$ cat src/rtl/instr_fetch_unit.sv
// rtl/instr_fetch_unit.sv - instruction fetch unit: PC sequencing, memory fetch handshake, instruction register
//
// Purpose:
//   Three-state fetch/execute sequencer (IDLE -> FETCH -> EXEC -> FETCH ...).
//   FETCH requests the word at pc and waits for imem_ready. EXEC presents the
//   captured instruction and, once stall is low, advances pc to the
//   sequential, branch or jump target.
//
// Optional feature:
//   FETCH_TIMEOUT_EN - when defined, adds a 4-bit wait counter. After 16
//   consecutive FETCH cycles with imem_ready low, the sticky fetch_err flag
//   is set. When undefined, fetch_err is tied to 0.
//
// Ports:
//   clk         in   1   clock, rising edge
//   rst         in   1   asynchronous active-high reset
//   imem_req    out  1   instruction memory read request (FETCH only)
//   imem_addr   out  32  byte address of the requested word (= pc)
//   imem_ready  in   1   imem_rdata valid this cycle
//   imem_rdata  in   32  fetched instruction word
//   jump        in   1   jump taken
//   branch      in   1   current instruction is beq
//   alu_zero    in   1   ALU zero flag for beq
//   stall       in   1   hold the current instruction in EXEC
//   instr       out  32  captured instruction register
//   opcode      out  6   instr[31:26]
//   instr_valid out  1   instr is valid for execution
//   pc          out  32  address of instr
//   fetch_err   out  1   sticky fetch-timeout flag

module instr_fetch_unit #(
    parameter logic [31:0] RESET_PC = 32'h0000_0000
) (
    input  logic        clk,
    input  logic        rst,
    output logic        imem_req,
    output logic [31:0] imem_addr,
    input  logic        imem_ready,
    input  logic [31:0] imem_rdata,
    input  logic        jump,
    input  logic        branch,
    input  logic        alu_zero,
    input  logic        stall,
    output logic [31:0] instr,
    output logic [5:0]  opcode,
    output logic        instr_valid,
    output logic [31:0] pc,
    output logic        fetch_err
);

    typedef enum logic [1:0] {
        S_IDLE  = 2'd0,
        S_FETCH = 2'd1,
        S_EXEC  = 2'd2
    } state_t;

    state_t      state_q, state_d;
    logic [31:0] pc_q, pc_d;
    logic [31:0] instr_q, instr_d;
    logic        instr_valid_q, instr_valid_d;

    logic [31:0] pc_plus4;
    logic [31:0] branch_off;
    logic [31:0] jump_target;
    logic [31:0] next_pc;

    // ------------------------------------------------------------------
    // Next-PC computation (all arithmetic wraps modulo 2^32)
    // ------------------------------------------------------------------
    assign pc_plus4    = pc_q + 32'd4;
    // Word offset: sign-extended 16-bit immediate shifted left by two.
    assign branch_off  = {{14{instr_q[15]}}, instr_q[15:0], 2'b00};
    // Jump keeps the 256 MB region of the sequential address.
    assign jump_target = {pc_plus4[31:28], instr_q[25:0], 2'b00};

    always_comb begin
        next_pc = pc_plus4;
        if (jump) begin
            next_pc = jump_target;
        end else if (branch && alu_zero) begin
            next_pc = pc_plus4 + branch_off;
        end
    end

    // ------------------------------------------------------------------
    // Sequencer next-state logic
    // ------------------------------------------------------------------
    always_comb begin
        state_d       = state_q;
        pc_d          = pc_q;
        instr_d       = instr_q;
        instr_valid_d = instr_valid_q;
        case (state_q)
            S_IDLE: begin
                state_d = S_FETCH;
            end
            S_FETCH: begin
                if (imem_ready) begin
                    instr_d       = imem_rdata;
                    instr_valid_d = 1'b1;
                    state_d       = S_EXEC;
                end
            end
            S_EXEC: begin
                // While stalled everything holds, including control inputs.
                if (!stall) begin
                    pc_d          = next_pc;
                    instr_valid_d = 1'b0;
                    state_d       = S_FETCH;
                end
            end
            default: begin
                state_d = S_IDLE;
            end
        endcase
    end

    always_ff @(posedge clk or posedge rst) begin
        if (rst) begin
            state_q       <= S_IDLE;
            pc_q          <= RESET_PC;
            instr_q       <= 32'h0000_0000;
            instr_valid_q <= 1'b0;
        end else begin
            state_q       <= state_d;
            pc_q          <= pc_d;
            instr_q       <= instr_d;
            instr_valid_q <= instr_valid_d;
        end
    end

    // ------------------------------------------------------------------
    // Fetch timeout watchdog
    // ------------------------------------------------------------------
`ifdef FETCH_TIMEOUT_EN
    logic [3:0] wait_cnt_q, wait_cnt_d;
    logic       fetch_err_q, fetch_err_d;

    always_comb begin
        wait_cnt_d  = wait_cnt_q;
        fetch_err_d = fetch_err_q;
        if (state_q == S_FETCH && !imem_ready) begin
            // 16th consecutive wait: flag and restart the count; the
            // request itself keeps going unchanged.
            if (wait_cnt_q == 4'hF) begin
                fetch_err_d = 1'b1;
                wait_cnt_d  = 4'h0;
            end else begin
                wait_cnt_d  = wait_cnt_q + 4'h1;
            end
        end else begin
            wait_cnt_d = 4'h0;
        end
    end

    always_ff @(posedge clk or posedge rst) begin
        if (rst) begin
            wait_cnt_q  <= 4'h0;
            fetch_err_q <= 1'b0;
        end else begin
            wait_cnt_q  <= wait_cnt_d;
            fetch_err_q <= fetch_err_d;
        end
    end

    assign fetch_err = fetch_err_q;
`else
    assign fetch_err = 1'b0;
`endif

    // ------------------------------------------------------------------
    // Outputs
    // ------------------------------------------------------------------
    // Request decoded from the state register so reset drops it at once.
    assign imem_req    = (state_q == S_FETCH);
    assign imem_addr   = pc_q;
    assign pc          = pc_q;
    assign instr       = instr_q;
    assign opcode      = instr_q[31:26];
    assign instr_valid = instr_valid_q;

endmodule

$ cat config.mk
export PLATFORM = asap7
export DESIGN_NAME = instr_fetch_unit
export DESIGN_NICKNAME = d
export VERILOG_FILES = /design/src/rtl/instr_fetch_unit.sv
export SDC_FILE = /design/constraint.sdc
export NUM_CORES = 1
export LEC_CHECK = 0
export BUFFER_PORTS_ARGS = -buffer_cell BUFx2_ASAP7_75t_R
export CORE_MARGIN = 1
export CORE_UTILIZATION = 60
export CORNER = WC
export CTS_BUF_LIST = BUFx4_ASAP7_75t_R BUFx8_ASAP7_75t_R
export CTS_CLUSTER_DIAMETER = 10
export DETAILED_ROUTE_END_ITERATION = 6
export PLACE_DENSITY_LB_ADDON = 0.15
export SYNTH_ARGS = -nofsm -noshare
export SYNTH_HDL_FRONTEND = slang
export SYNTH_SLANG_ARGS = --single-unit
$ cat constraint.sdc
# times in ps, capacitances in fF
create_clock -name clk -period 2700 [get_ports clk]
set_input_delay 135 -clock clk [delete_from_list [all_inputs] [get_ports clk]]
set_output_delay 135 -clock clk [all_outputs]
set_load 1 [all_outputs]
$ cat asap7_excerpts/config.mk
# Some lines of asap7/config.mk
# A value set with ?= is a default, which the design's own settings replace.
export DONT_USE_CELLS          = *x1p*_ASAP7* *xp*_ASAP7*
export DONT_USE_CELLS          += SDF* ICG*
export IO_PLACER_H             ?= M4
export IO_PLACER_V             ?= M5
export PLACE_DENSITY ?= 0.60
export MIN_ROUTING_LAYER       ?= M2
export MIN_CLK_ROUTING_LAYER   ?= M4
export MAX_ROUTING_LAYER       ?= M7
$ cat asap7_excerpts/tech.lef
# Some lines of asap7/lef/asap7_tech_1x_201209.lef
LAYER M1
  TYPE ROUTING ;
  DIRECTION VERTICAL ;
  PITCH 0.036 ;
  WIDTH 0.018 ;
END M1
LAYER M2
  TYPE ROUTING ;
  DIRECTION HORIZONTAL ;
  WIDTH 0.018 ;
  PITCH 0.045 0.036 ;
END M2
LAYER M3
  TYPE ROUTING ;
  DIRECTION VERTICAL ;
  PITCH 0.036 ;
  WIDTH 0.018 ;
END M3
LAYER M4
  TYPE ROUTING ;
  DIRECTION HORIZONTAL ;
  PITCH 0.048 ;
  WIDTH 0.024 ;
END M4
LAYER M5
  TYPE ROUTING ;
  DIRECTION VERTICAL ;
  PITCH 0.048 ;
  WIDTH 0.024 ;
END M5
LAYER M6
  TYPE ROUTING ;
  DIRECTION HORIZONTAL ;
  PITCH 0.064 ;
  WIDTH 0.032 ;
END M6
LAYER M7
  TYPE ROUTING ;
  DIRECTION VERTICAL ;
  PITCH 0.064 ;
  WIDTH 0.032 ;
  TYPE ROUTING ;
  DIRECTION VERTICAL ;
END M7
# Some lines of asap7/lef/asap7sc7p5t_28_R_1x_220121a.lef
SITE asap7sc7p5t
  CLASS CORE ;
  SIZE 0.054 BY 0.270 ;
END asap7sc7p5t
$ cat asap7_excerpts/setRC.tcl
# Some lines of asap7/setRC.tcl
# kohm/um and fF/um, for estimates until the routed wires are extracted.
set_layer_rc -layer M2 -resistance 4.62311E-02 -capacitance 1.84542E-01
set_layer_rc -layer M3 -resistance 3.63251E-02 -capacitance 1.53955E-01
set_layer_rc -layer M4 -resistance 2.03083E-02 -capacitance 1.89434E-01
set_layer_rc -layer M5 -resistance 1.93005E-02 -capacitance 1.71593E-01
set_layer_rc -layer M6 -resistance 1.18619E-02 -capacitance 1.76146E-01
set_layer_rc -layer M7 -resistance 1.25311E-02 -capacitance 1.47030E-01
set_wire_rc -signal -resistance 3.23151E-02 -capacitance 1.73323E-01
set_wire_rc -clock -resistance 5.13971E-02 -capacitance 1.44549E-01
$ cat asap7_excerpts/cells.lib
/* Parts of the Liberty data used for synthesis and timing (excerpt, values as in the source).
   Cells: for some kinds of gate, the type with the most total area after synthesis of run 1. Some
   cells of the worst setup path after synthesis of run 1 are included. Delay tables are given for
   some arcs of that path, cut to the rows and columns near its slews and loads. The other tables
   are samples, cut to their first index points. Units and nominal conditions, the same in each
   file, are given once. Everything else is left out. */
/* asap7/lib/NLDM/asap7sc7p5t_INVBUF_RVT_SS_nldm_220122.lib.gz */
library (asap7sc7p5t_INVBUF_RVT_SS_nldm_211120) {
  delay_model : table_lookup;
  capacitive_load_unit (1,ff);
  leakage_power_unit : "1pW";
  time_unit : "1ps";
  voltage_unit : "1V";
  input_threshold_pct_fall : 50;
  input_threshold_pct_rise : 50;
  nom_temperature : 100;
  nom_voltage : 0.63;
  output_threshold_pct_fall : 50;
  output_threshold_pct_rise : 50;
  slew_lower_threshold_pct_fall : 10;
  slew_lower_threshold_pct_rise : 10;
  slew_upper_threshold_pct_fall : 90;
  slew_upper_threshold_pct_rise : 90;
  operating_conditions (PVT_0P63V_100C) {
    process : 1;
    temperature : 100;
    voltage : 0.63;
  }
  lu_table_template (delay_template_7x7_x1) {
    variable_1 : input_net_transition;
    variable_2 : total_output_net_capacitance;
  }
  cell (BUFx2_ASAP7_75t_R) {
    area : 0.0729;
    leakage_power () {
      value : 1885.9;
    }
    pin (Y) {
      direction : output;
      function : "A";
    }
    pin (A) {
      direction : input;
      capacitance : 0.5065;
    }
  }
  cell (BUFx4f_ASAP7_75t_R) {
    area : 0.11664;
    pin (Y) {
      direction : output;
      function : "A";
      timing () {
        related_pin : "A";
        timing_sense : positive_unate;
        timing_type : combinational;
        cell_fall (delay_template_7x7_x1) {
          index_1 ("20, 40");
          index_2 ("2.88, 5.76, 11.52");
          values ( \
            "31.4615, 36.0107, 43.8242", \
            "38.3985, 42.9951, 50.8029" \
          );
        }
      }
    }
    pin (A) {
      direction : input;
      capacitance : 0.948612;
    }
  }
}
/* asap7/lib/NLDM/asap7sc7p5t_OA_RVT_SS_nldm_211120.lib.gz */
library (asap7sc7p5t_OA_RVT_SS_nldm_211120) {
  lu_table_template (delay_template_7x7_x1) {
    variable_1 : input_net_transition;
    variable_2 : total_output_net_capacitance;
  }
  cell (OA211x2_ASAP7_75t_R) {
    area : 0.11664;
    pin (Y) {
      direction : output;
      function : "(A1 * B * C) + (A2 * B * C)";
      timing () {
        related_pin : "A2";
        timing_sense : positive_unate;
        timing_type : combinational;
        cell_fall (delay_template_7x7_x1) {
          index_1 ("10, 20, 40");
          index_2 ("1.44, 2.88, 5.76");
          values ( \
            "50.0065, 56.1222, 65.7965", \
            "52.4528, 58.554, 68.2722", \
            "58.2497, 64.3504, 74.0541" \
          );
        }
      }
    }
    pin (A1) {
      direction : input;
      capacitance : 0.452518;
    }
    pin (A2) {
      direction : input;
      capacitance : 0.481403;
    }
    pin (B) {
      direction : input;
      capacitance : 0.364942;
    }
    pin (C) {
      direction : input;
      capacitance : 0.375156;
    }
  }
  cell (OA21x2_ASAP7_75t_R) {
    area : 0.10206;
    leakage_power () {
      value : 2495.68;
    }
    pin (Y) {
      direction : output;
      function : "(A1 * B) + (A2 * B)";
    }
    pin (A1) {
      direction : input;
      capacitance : 0.513005;
    }
    pin (A2) {
      direction : input;
      capacitance : 0.542924;
    }
    pin (B) {
      direction : input;
      capacitance : 0.531608;
    }
  }
}
/* asap7/lib/NLDM/asap7sc7p5t_SEQ_RVT_SS_nldm_220123.lib */
library (asap7sc7p5t_SEQ_RVT_SS_nldm_220123) {
  power_lut_template (passive_power_template_7x1) {
    variable_1 : input_transition_time;
  }
  cell (DFFASRHQNx1_ASAP7_75t_R) {
    area : 0.37908;
    leakage_power () {
      value : 4004.39;
    }
    pin (QN) {
      direction : output;
      function : "IQN";
    }
    pin (CLK) {
      direction : input;
      capacitance : 0.433982;
      internal_power () {
        when : "(!D * !RESETN * !SETN * !QN)";
        rise_power (passive_power_template_7x1) {
          index_1 ("5, 10");
          values ( \
            "0.212268, 0.210696" \
          );
        }
      }
    }
    pin (D) {
      direction : input;
      capacitance : 0.527811;
    }
    pin (RESETN) {
      direction : input;
      capacitance : 0.704025;
    }
    pin (SETN) {
      direction : input;
      capacitance : 1.02641;
    }
    ff (IQN,IQNN) {
      clear : "!SETN";
      clocked_on : "CLK";
      next_state : "!D";
      preset : "!RESETN";
    }
  }
}
/* asap7/lib/NLDM/asap7sc7p5t_SIMPLE_RVT_SS_nldm_211120.lib.gz */
library (asap7sc7p5t_SIMPLE_RVT_SS_nldm_211120) {
  lu_table_template (delay_template_7x7_x1) {
    variable_1 : input_net_transition;
    variable_2 : total_output_net_capacitance;
  }
  cell (NOR2x2_ASAP7_75t_R) {
    area : 0.1458;
    pin (Y) {
      direction : output;
      function : "(!A * !B)";
      timing () {
        related_pin : "A";
        timing_sense : negative_unate;
        timing_type : combinational;
        cell_rise (delay_template_7x7_x1) {
          index_1 ("10, 20, 40");
          index_2 ("1.44, 2.88");
          values ( \
            "15.4182, 20.1236", \
            "18.1916, 22.9273", \
            "21.93, 27.5243" \
          );
        }
      }
    }
    pin (A) {
      direction : input;
      capacitance : 1.81013;
    }
    pin (B) {
      direction : input;
      capacitance : 1.92722;
    }
  }
  cell (OR2x2_ASAP7_75t_R) {
    area : 0.08748;
    leakage_power () {
      value : 1874.86;
    }
    pin (Y) {
      direction : output;
      function : "(A) + (B)";
    }
    pin (A) {
      direction : input;
      capacitance : 0.473034;
    }
    pin (B) {
      direction : input;
      capacitance : 0.486821;
    }
  }
  cell (OR5x1_ASAP7_75t_R) {
    area : 0.11664;
    pin (Y) {
      direction : output;
      function : "(A) + (B) + (C) + (D) + (E)";
      timing () {
        related_pin : "A";
        timing_sense : positive_unate;
        timing_type : combinational;
        cell_fall (delay_template_7x7_x1) {
          index_1 ("10, 20");
          index_2 ("0.72, 1.44, 2.88, 5.76");
          values ( \
            "59.2486, 66.3251, 77.5242, 95.5516", \
            "60.8099, 67.8923, 79.1047, 97.1537" \
          );
        }
      }
    }
    pin (A) {
      direction : input;
      capacitance : 0.483058;
    }
    pin (B) {
      direction : input;
      capacitance : 0.434739;
    }
    pin (C) {
      direction : input;
      capacitance : 0.433194;
    }
    pin (D) {
      direction : input;
      capacitance : 0.434474;
    }
    pin (E) {
      direction : input;
      capacitance : 0.47167;
    }
  }
  cell (XNOR2x2_ASAP7_75t_R) {
    area : 0.16038;
    leakage_power () {
      value : 3279.96;
    }
    pin (Y) {
      direction : output;
      function : "(A * B) + (!A * !B)";
    }
    pin (A) {
      direction : input;
      capacitance : 0.902191;
    }
    pin (B) {
      direction : input;
      capacitance : 0.858791;
    }
  }
}
# --- After elaboration in Yosys (flattened, before gate mapping) ---
# Cells that the tools add are included.
classes:
  reduce_logical: 7
  n_eq_ne: 4
  n_bitwise: 1
  n_mux: 8
  n_addsub: 2
ops:
  columns: ["operator", "count"]
  rows:
  - ["32-bit two-way mux", 2]
  - ["32-bit by 3-bit adder with 32-bit output, second input constant", 1]
  - ["32-bit adder", 1]
  - ["2-bit one-hot mux with 3 select lines", 1]
  - ["2-bit AND reduction", 3]
  - ["2-bit two-way mux", 2]
  - ["3-bit AND reduction", 1]
  - ["2-bit by 1-bit == test with 1-bit output, second input constant", 1]
  - ["2-bit == test, second input constant", 1]
  - ["2-bit logical NOT", 1]
  - ["1-bit two-way mux", 2]
  - ["2-bit by 1-bit != test with 1-bit output, second input constant", 1]
  - ["2-bit != test, second input constant", 1]
  - ["1-bit one-hot mux with 2 select lines", 1]
  - ["2-bit nonzero test", 1]
  - ["1-bit logical AND", 1]
  - ["1-bit NOT", 1]
totals:
  ff_bits: 67
  elab_cells: 26
  inputBits: 39
  out_inout_bits: 105

# --- Longest topological paths before layout ---
# Gate-level depths: netlist of run 1.
logic_depth:
  word_depth: 4
  ltp_mapped: 16
  depth_no_buf: 15

# --- Worst setup path after synthesis of run 1 ---
# Ideal clock, no wire load.
synth_path:
  kind: "register -> register"
  start: "register pc_q[3] (netlist: imem_addr[3])"
  end: "register pc_q[30] (netlist: imem_addr[30])"
  t_arrival_ps: 844.2
  setup_time_ps: 35.4
  period_less_slack_ps: 879.6
  slack_ps: 1820.4
  required_time_ps: 2664.6
  stages_incl_launch_ff: 17
  path_cell_list: "DFFASRHQNx1 -> BUFx4f -> OR5x1 -> OR5x1 -> BUFx3 -> BUFx4f -> NOR3x1 -> XNOR2x2 -> NAND2x1 -> OA21x2 -> MAJx2 -> OAI21x1 -> OA211x2 -> AO221x1 -> AND5x1 -> OR5x1 -> NOR2x2"
synth_via:
  elab_chain_len: 4
synth_rtl:
  columns: ["element", "line_no", "text"]
  rows:
  - ["start: declaration", "58", "logic [31:0] pc_q, pc_d;"]
  - ["start signal: assignment", "126", "pc_q <= pc_d;"]
  - ["32-bit by 3-bit adder with 32-bit output *", "70", "assign pc_plus4 = pc_q + 32'd4;"]
  - ["32-bit adder", "81", "next_pc = pc_plus4 + branch_off;"]
  - ["32-bit two-way mux", "80", "end else if (branch && alu_zero) begin"]
  - ["32-bit two-way mux *", "78", "if (jump) begin"]
# Mark *: on every way between the ends. The rest lies on a longest branch, timed or not.
# A chain may end at the register's enable or synchronous reset.

# --- Worst setup path in the final report of run 1 ---
layout_path:
  start: "register pc_q[2] (netlist: imem_addr[2])"
  end: "register pc_q[30] (netlist: imem_addr[30])"
# The elaborated chain is that of the path after synthesis.

# --- Use of the excerpt's cells after synthesis of run 1 ---
synth_cells_by_type:
  columns: ["lib_cell", "count", "total_area_um2"]
  rows:
  - ["DFFASRHQNx1", 65, 24.640]
  - ["XNOR2x2", 59, 9.462]
  - ["OA21x2", 62, 6.328]
  - ["BUFx2", 79, 5.759]
  - ["OR2x2", 55, 4.811]
  - ["OA211x2", 17, 1.983]
  - ["OR5x1", 8, 0.933]
  - ["BUFx4f", 2, 0.233]
  - ["NOR2x2", 1, 0.146]
  - ["types not in the excerpt (35)", 429, 40.241]
  - ["all cells", 777, 94.537]

# --- Cell delays on the worst setup path before layout of run 1 ---
# Ideal clock, no wire load.
synth_launch:
  kind: "register -> register"
  launch_clk_at_ps: 0.0
synth_path_arcs:
  columns: ["lib_cell", "pins", "edge_in_out", "in_slew_ps", "fanout", "output_load_fF", "cell_delay_ps", "t_out_ps"]
  rows:
  - ["DFFASRHQNx1", "CLK -> QN", "rise -> fall", 0.0, 1, 0.95, 81.5, 81.5]
  - ["BUFx4f", "A -> Y", "fall -> fall", 38.1, 7, 4.71, 40.7, 122.1]
  - ["OR5x1", "B -> Y", "fall -> fall", 19.5, 5, 4.64, 95.3, 217.4]
  - ["OR5x1", "D -> Y", "fall -> fall", 65.8, 1, 0.59, 78.3, 295.7]
  - ["BUFx3", "A -> Y", "fall -> fall", 25.1, 9, 5.31, 40.0, 335.7]
  - ["BUFx4f", "A -> Y", "fall -> fall", 25.1, 10, 8.00, 40.8, 376.6]
  - ["NOR3x1", "B -> Y", "fall -> rise", 27.1, 3, 1.81, 29.5, 406.1]
  - ["XNOR2x2", "B -> Y", "rise -> fall", 43.1, 3, 2.72, 67.0, 473.0]
  - ["NAND2x1", "B -> Y", "fall -> rise", 26.3, 4, 2.03, 28.5, 501.5]
  - ["OA21x2", "B -> Y", "rise -> rise", 45.3, 1, 0.88, 39.0, 540.6]
  - ["MAJx2", "C -> Y", "rise -> rise", 16.2, 2, 1.56, 36.8, 577.3]
  - ["OAI21x1", "A1 -> Y", "rise -> fall", 21.6, 3, 1.86, 20.2, 597.5]
  - ["OA211x2", "A2 -> Y", "fall -> fall", 29.9, 3, 2.28, 58.9, 656.4]
  - ["AO221x1", "B2 -> Y", "fall -> fall", 28.8, 3, 2.05, 57.4, 713.8]
  - ["AND5x1", "E -> Y", "fall -> fall", 32.2, 1, 0.48, 42.8, 756.6]
  - ["OR5x1", "A -> Y", "fall -> fall", 12.0, 1, 1.81, 69.5, 826.1]
  - ["NOR2x2", "A -> Y", "fall -> rise", 38.0, 1, 0.53, 18.1, 844.2]
synth_capture:
  t_arrival_ps: 844.2
  required_time_ps: 2664.6
  slack_ps: 1820.4

==> flow_metrics.tcl, run 1 <==
set metrics [dict create \
    drv_cap 0 \
    via_per_inst 7.727 \
    grt_pass1_vias 7130 \
    portBuffers 138 \
    place_congestion 0.5643 \
    synth_top_cell_area_share_pct 26.06 \
    worstPathArrival_ps 1034 \
    worst_path_max_delay_cell "OR5x1" \
    critPathBufInv 0 \
    layout-drive-gt1-share_pct 43.77 \
    track_usage_pct 12.96 \
    vias 7843 \
    syn_area_sq_um 94.54 \
    ios 144 \
    drc 0 \
    cellPowerDensity_mw_per_mm2 2343 \
    ys_warn_count 1 \
    grt_overflow 0 \
    hold_viol 0 \
    p_leak_nw 1045 \
    dieArea_sq_um 211.8 \
    min_path_type "in -> async" \
    ir_drop_mv 0.6213 \
    wl_m3_microns 1150 \
    stdcell_count 1015 \
    dr.first_iter.drc_count 236 \
    drt-wirelength-per-cell_microns 2.211 \
    core-area_sq_um 154.9 \
    final_cell_mix "145 x BUFx2, 84 x INVx1, 65 x DFFASRHQNx1, 65 x TIEHIx1, 62 x OA21x2" \
    crit_top_cell "OR5x1" \
    stdcell_area_sq_um 106.3 \
    cts_buffers 9 \
    async_flop_share_pct 100.0 \
    yosysSeqAreaShare_pct 26.06 \
    route.m4.wl_microns 274 \
    fp.dieW_microns 14.55 \
    root_buffer "BUFx4" \
    finalPower_uw 249.1 \
    period_share_pct 35.93 \
    cts_tree "done" \
    pwr-share-clk_pct 6.5 \
    clk_pin_slew_worst_paths_ps 35 \
    cts_setup_buffers 0 \
    yosysTopAreaCell "DFFASRHQNx1" \
    nets 959 \
    seq_power_share_pct 21.5 \
    critPathCaptureType "flop" \
    final_common_cell "BUFx2" \
    synthTopCellsByArea "DFFASRHQNx1 26%, XNOR2x2 10%, OA21x2 6.7%, BUFx2 6.1%, OR2x2 5.1%" \
    status "complete, no violations" \
    critPathTopFamily "simple AND/OR/NAND/NOR gates" \
    cts_max_level 3 \
    swShare_pct 43.24 \
    postPlaceCellArea_sq_um 104.7 \
    rows 46 \
    syn_inst 777 \
    ant_nets 0 \
    firstDrtPassIters 4 \
    ys_seq_elements 65 \
    crit_type "reg -> reg" \
    synth_area_per_cell_sq_um 0.1217 \
    path_cells "OR5x1 -> OR5x1 -> NOR3x1 -> XNOR2x2 -> NAND2x1 -> OA21x2 -> MAJx2 -> OAI21x1 -> OA211x2 -> AO221x1 -> AND5x1 -> OR5x1 -> NOR2x2" \
    synth_flop_cell "DFFASRHQNx1" \
    clock_latency_ps 96 \
    max_stage_delay_ps 162 \
    grt_setup_unrepaired "false" \
    setup_violations 0 \
    intPower_uw 140.3 \
    p_switching_uw 107.7 \
    slew_headroom_pct 21.10 \
    crit_path_start_kind "flop" \
    hold_buffers 0 \
    max_freq_ghz 1.031 \
    dp_hpwl_microns 1673 \
    tns_ps 0 \
    worst_ep_required_time_ps 2764 \
    cts_resized 0 \
    syn2layout_area_growth_pct 12.43 \
    wl_m2_microns 735 \
    grt_start_max_net_pins 43 \
    drv_slew 0 \
    fin_worst_skew_ps 8.394 \
    num_antenna_cells 0 \
    clk_path_buf_depth 2 \
    cts.sinks 65 \
    placed_cells 999 \
    start_util_pct 61.02 \
    critPathMaxFanout 18 \
    die_h_microns 14.55 \
    fin_util_pct 68.61 \
    grt_pass1_wl_microns 3549 \
    layout_min_cycle_time_ps 970.0 \
    synth_cell_types 44 \
    tightest_slew_ps 252.5 \
    power.share.combinational_pct 72.0 \
    reg2reg_slack_ps 1730 \
    routed_wl_microns 2244 \
]
==> sequential cells by signal, indices dropped and copies added, names as in the netlist <==
| register | flops |
|---|---|
| imem_addr | 30 |
| instr_valid | 1 |
| instr | 32 |
| state_q | 2 |
==> Yosys cell counts, drive strengths merged, types with 8 or more instances <==
| cell type | instances |
|---|---|
| AND2 | 26 |
| BUF | 83 |
| OR2 | 55 |
| AND3 | 35 |
| AO221 | 16 |
| OA211 | 17 |
| AO21 | 51 |
| XNOR2 | 64 |
| DFFASRHQN | 65 |
| AOI21 | 20 |
| INV | 87 |
| OAI21 | 19 |
| OR4 | 14 |
| OR5 | 8 |
| NAND2 | 34 |
| OR3 | 41 |
| OA21 | 62 |
| NOR2 | 17 |
==> worst register-to-register path: stages, from the launching register on <==
cell and delay (ps):
DFFASRHQNx1 140, OR5x1 112, OR5x1 163, NOR3x1 55
XNOR2x2 74, NAND2x1 35, OA21x2 42, MAJx2 38
OAI21x1 22, OA211x2 63, AO221x1 61, AND5x1 47
OR5x1 71, NOR2x2 19
==> power groups by stage <==
stage                     clock network (mW)  logic, mW  registers [mW]
after detailed placement                   0      0.178          0.0539
final                                 0.0162      0.179          0.0535
after floorplan                            0      0.158          0.0475
after CTS                             0.0161      0.179          0.0533
after global routing                  0.0170      0.187          0.0543
after global placement                     0      0.176          0.0533
==> per-layer routing <==
metal / vias up / share of wire (%) / global-route usage [%]
M1: 2837 / - / -
M2: 4275 / 33 / 28.48
M3: 630 / 51 / 27.49
M4: 98 / 12 / 3.587
M5: 3 / 3.6 / 3.250
M6: 0 / 0.13 / 0
M7: - / 0 / 0
==> final timing paths <==
path                       cells past startpoint             to          start
max in group asynchronous                      3  imem_addr[21]            rst
min in group clk                               3     state_q[0]          stall
setup reg to reg                              13  imem_addr[30]   imem_addr[2]
setup / recovery                              13  imem_addr[30]   imem_addr[2]
hold reg to reg                                1  imem_addr[19]  imem_addr[19]
hold / removal                                 2    instr_valid            rst
==> final cells by class <==
type,instances,area (sq um)
clock buffer,12,1.298
multi-input combinational,540,59.84
timing repair buffer,145,10.57
clock inverter,4,0.3353
fill,838,48.64
inverter,87,3.864
sequential,65,24.64
tie,70,3.062
tap,92,2.683
==> metrics by stage <==
step / hold slack [ps] / setup slack (ps)
after floorplan: 90.09 / 1820
after detailed placement: 100.3 / 1744
after CTS: 85.35 / 1738
final: 85.00 / 1730
after global routing: 83.25 / 1710
after global placement: 97.51 / 1758
==> cells by family after synthesis <==
logic type	synth area share [%]
compound gates	26.03
xor+xnor	11.44
fa+ha+maj	0.9870
buf+inv	10.55
flops	26.06
other cells	0.09254
simple gates	24.83
Note: power is estimated with default switching activity, not from simulation.
==> run 2: changes to the inputs <==
--- a/config.mk
+++ b/config.mk
@@ -7,7 +7,7 @@
 export LEC_CHECK = 0
 export BUFFER_PORTS_ARGS = -buffer_cell BUFx2_ASAP7_75t_R
 export CORE_MARGIN = 1
-export CORE_UTILIZATION = 60
+export CORE_UTILIZATION = 53
 export CORNER = WC
 export CTS_BUF_LIST = BUFx4_ASAP7_75t_R BUFx8_ASAP7_75t_R
 export CTS_CLUSTER_DIAMETER = 10
==> constraint.sdc (replaced) <==
# times in ps, capacitances in fF
create_clock -name clk -period 810 [get_ports clk]
set_input_delay 40.5 -clock clk [delete_from_list [all_inputs] [get_ports clk]]
set_output_delay 40.5 -clock clk [all_outputs]
set_load 1 [all_outputs]
==> run 2 against run 1 <==
  * The flow now finishes with violations (setup timing)
  * Routed wire length up 8.3%
  * Worst hold slack worse by 76 ps
  * Sequential cell count unchanged
  * Setup slack worse by 1800 ps
  * Total power rose to 3.5 times the previous value
  * Maximum frequency up 16%
  * Utilization down 2.9 points
  * Clock skew down 1.6 ps
  * First-iteration DRC count down 25%
  * Global-route usage down 0.54 points
  * Critical path type unchanged
  * Largest cell class unchanged
  * Largest power group unchanged
  * Highest routed layer is now M5
==> flow_metrics.tcl, run 2 (synthesis gave the netlist of run 1 again) <==
set metrics [dict create \
    critPathBufInv 1 \
    grt_pass1_vias 7775 \
    stdcell_count 1136 \
    root_buffer "BUFx4" \
    intPower_uw 499.5 \
    start_util_pct 53.79 \
    reg2reg_from "imem_addr[6]" \
    power.share.combinational_pct 75.6 \
    hold_end "imem_addr[11]" \
    grt_overflow 0 \
    worstPathArrival_ps 923 \
    min_from "jump" \
    track_usage_pct 12.42 \
    wl_m3_microns 1228 \
    syn2layout_area_growth_pct 22.24 \
    reg2reg_slack_ps -23 \
    dieArea_sq_um 235.8 \
    wl_m2_microns 827 \
    seq_power_share_pct 18.6 \
    finalPower_uw 877.0 \
    crit_top_cell "OR3x1" \
    violations "setup timing" \
    r2r_cells 14 \
    final_cell_mix "250 x BUFx2, 84 x INVx1, 65 x DFFASRHQNx1, 65 x TIEHIx1, 62 x OA21x2" \
    cts.sinks 65 \
    min_path_type "in -> reg" \
    cts_buffers 9 \
    grt_start_max_net_pins 44 \
    cellPowerDensity_mw_per_mm2 7589 \
    core-area_sq_um 175.7 \
    ir_drop_mv 2.005 \
    drc 0 \
    fp.dieW_microns 15.36 \
    place_congestion 0.5993 \
    clock_latency_ps 95 \
    finalWorstSetupSlack_ps -22.68 \
    ant_nets 0 \
    period_share_pct 102.8 \
    critPathMaxFanout 13 \
    dr.first_iter.drc_count 177 \
    clk_path_buf_depth 2 \
    timing.hold.ws_ps 9.375 \
    vias 8330 \
    pwr-share-clk_pct 5.7 \
    dp_hpwl_microns 1796 \
    max_stage_delay_ps 105 \
    fin_util_pct 65.75 \
    cts_tree "done" \
    ios 144 \
    grt_setup_unrepaired "true" \
    grt_pass1_wl_microns 3741 \
    via_per_inst 7.333 \
    status "complete, but fails checks" \
    cts_max_level 3 \
    layout_min_cycle_time_ps 832.7 \
    rows 49 \
    drv_slew 0 \
    path_cells "OR5x1 -> OR5x1 -> BUFx6f -> OR3x1 -> XNOR2x1 -> OR3x1 -> OR3x1 -> OA211x2 -> NAND2x2 -> AO21x1 -> OA211x2 -> XNOR2x2 -> AND4x1 -> OR3x2" \
    layout-drive-gt1-share_pct 50.39 \
    fin_worst_skew_ps 6.810 \
    hold_viol 0 \
    worst_ep_required_time_ps 900 \
    crit_type "reg -> reg" \
    die_h_microns 15.36 \
    placed_cells 1078 \
    min_path_cells 3 \
    slew_headroom_pct 24.31 \
    p_leak_nw 1194 \
    routed_wl_microns 2430 \
    timing.rr.end "imem_addr[23]" \
    drv_cap 0 \
    portBuffers 138 \
    route.m4.wl_microns 283 \
    crit_path_start_kind "flop" \
    critPathTopFamily "simple AND/OR/NAND/NOR gates" \
    clk_pin_slew_worst_paths_ps 37 \
    drt-wirelength-per-cell_microns 2.139 \
    max_freq_ghz 1.201 \
    p_switching_uw 376.3 \
    nets 1075 \
    largest_register_ff_count 32 \
    worst_path_max_delay_cell "OR5x1" \
    swShare_pct 42.90 \
    firstDrtPassIters 4 \
    setup_violations 5 \
    final_common_cell "BUFx2" \
    critPathCaptureType "flop" \
    pre_cts_slack_ps -23.93 \
    num_antenna_cells 0 \
    tightest_slew_ps 242.2 \
]
[run 2: changes by cell type in the layout (fill, tap and decap cells not counted), moves of 2 or more]
cell	delta
BUFx2	+105
BUFx6f	+2
BUFx3	+8
BUFx4	-2
[run 2: worst max path at each step]
stage,slack [ps],endpoint,start,cells after the start
2_1_floorplan,-49,imem_addr[30],imem_addr[6],13
3_3_place_gp,-13,imem_addr[23],imem_addr[6],14
3_5_place_dp,-24,imem_addr[30],imem_addr[2],15
4_1_cts,-21,imem_addr[30],imem_addr[2],15
5_1_grt,-40,imem_addr[23],imem_addr[6],14
6_report,-23,imem_addr[23],imem_addr[6],14
[run 2: layout make-up]
class	count	area, sq um
tie cells	70	3.062
well taps	98	2.858
clock inverters	6	0.7290
multi-input cells	540	60.16
fillers	958	60.19
repair buffers	261	19.33
inverters	87	3.864
flip-flops and latches	65	24.64
clock buffers	9	0.9185
[run 2: through the flow]
step           setup TNS (ps)  instance area [sq um]
4_1_cts                -91.82                  115.0
6_report               -75.24                  115.6
3_5_place_dp           -105.7                  110.6
5_1_grt                -257.6                  115.6
2_1_floorplan          -90.12                  97.79
3_3_place_gp           -37.07                  110.6
[run 2: per-layer routing]
metal	share of wire (%)	GRT usage, %
M2	34	27.77
M3	51	26.20
M4	12	3.340
M5	3.7	2.870
M6	0	0
M7	0	0
[run 2: worst register-to-register path: cells and delay by family, from the launching register on]
family                    cells  stage delay (ps)
buffers and inverters         1               41
xor gates and xnor gates      2              100
DFF                           1               99
AOI/OAI and AO/OA             3              129
and+or+nand+nor               8              460
[run 2: what timing repair did]
item | 4_1_cts | 5_1_grt
setup buffers | 4 | 3
pin swaps | 4 | 6
hold buffers | 34 | 2
endpoints found under the setup margin | 10 | 15
resized for setup | 1 | 4
endpoints found under the hold margin | 72 | 2
[run 2: power groups by stage]
stage               clock, mW  sequential [mW]  combinational (mW)
floorplan                   0            0.158               0.526
global placement            0            0.164               0.643
detailed placement          0            0.165               0.651
CTS                    0.0504            0.163               0.658
global route           0.0531            0.166               0.690
finish                 0.0503            0.163               0.663
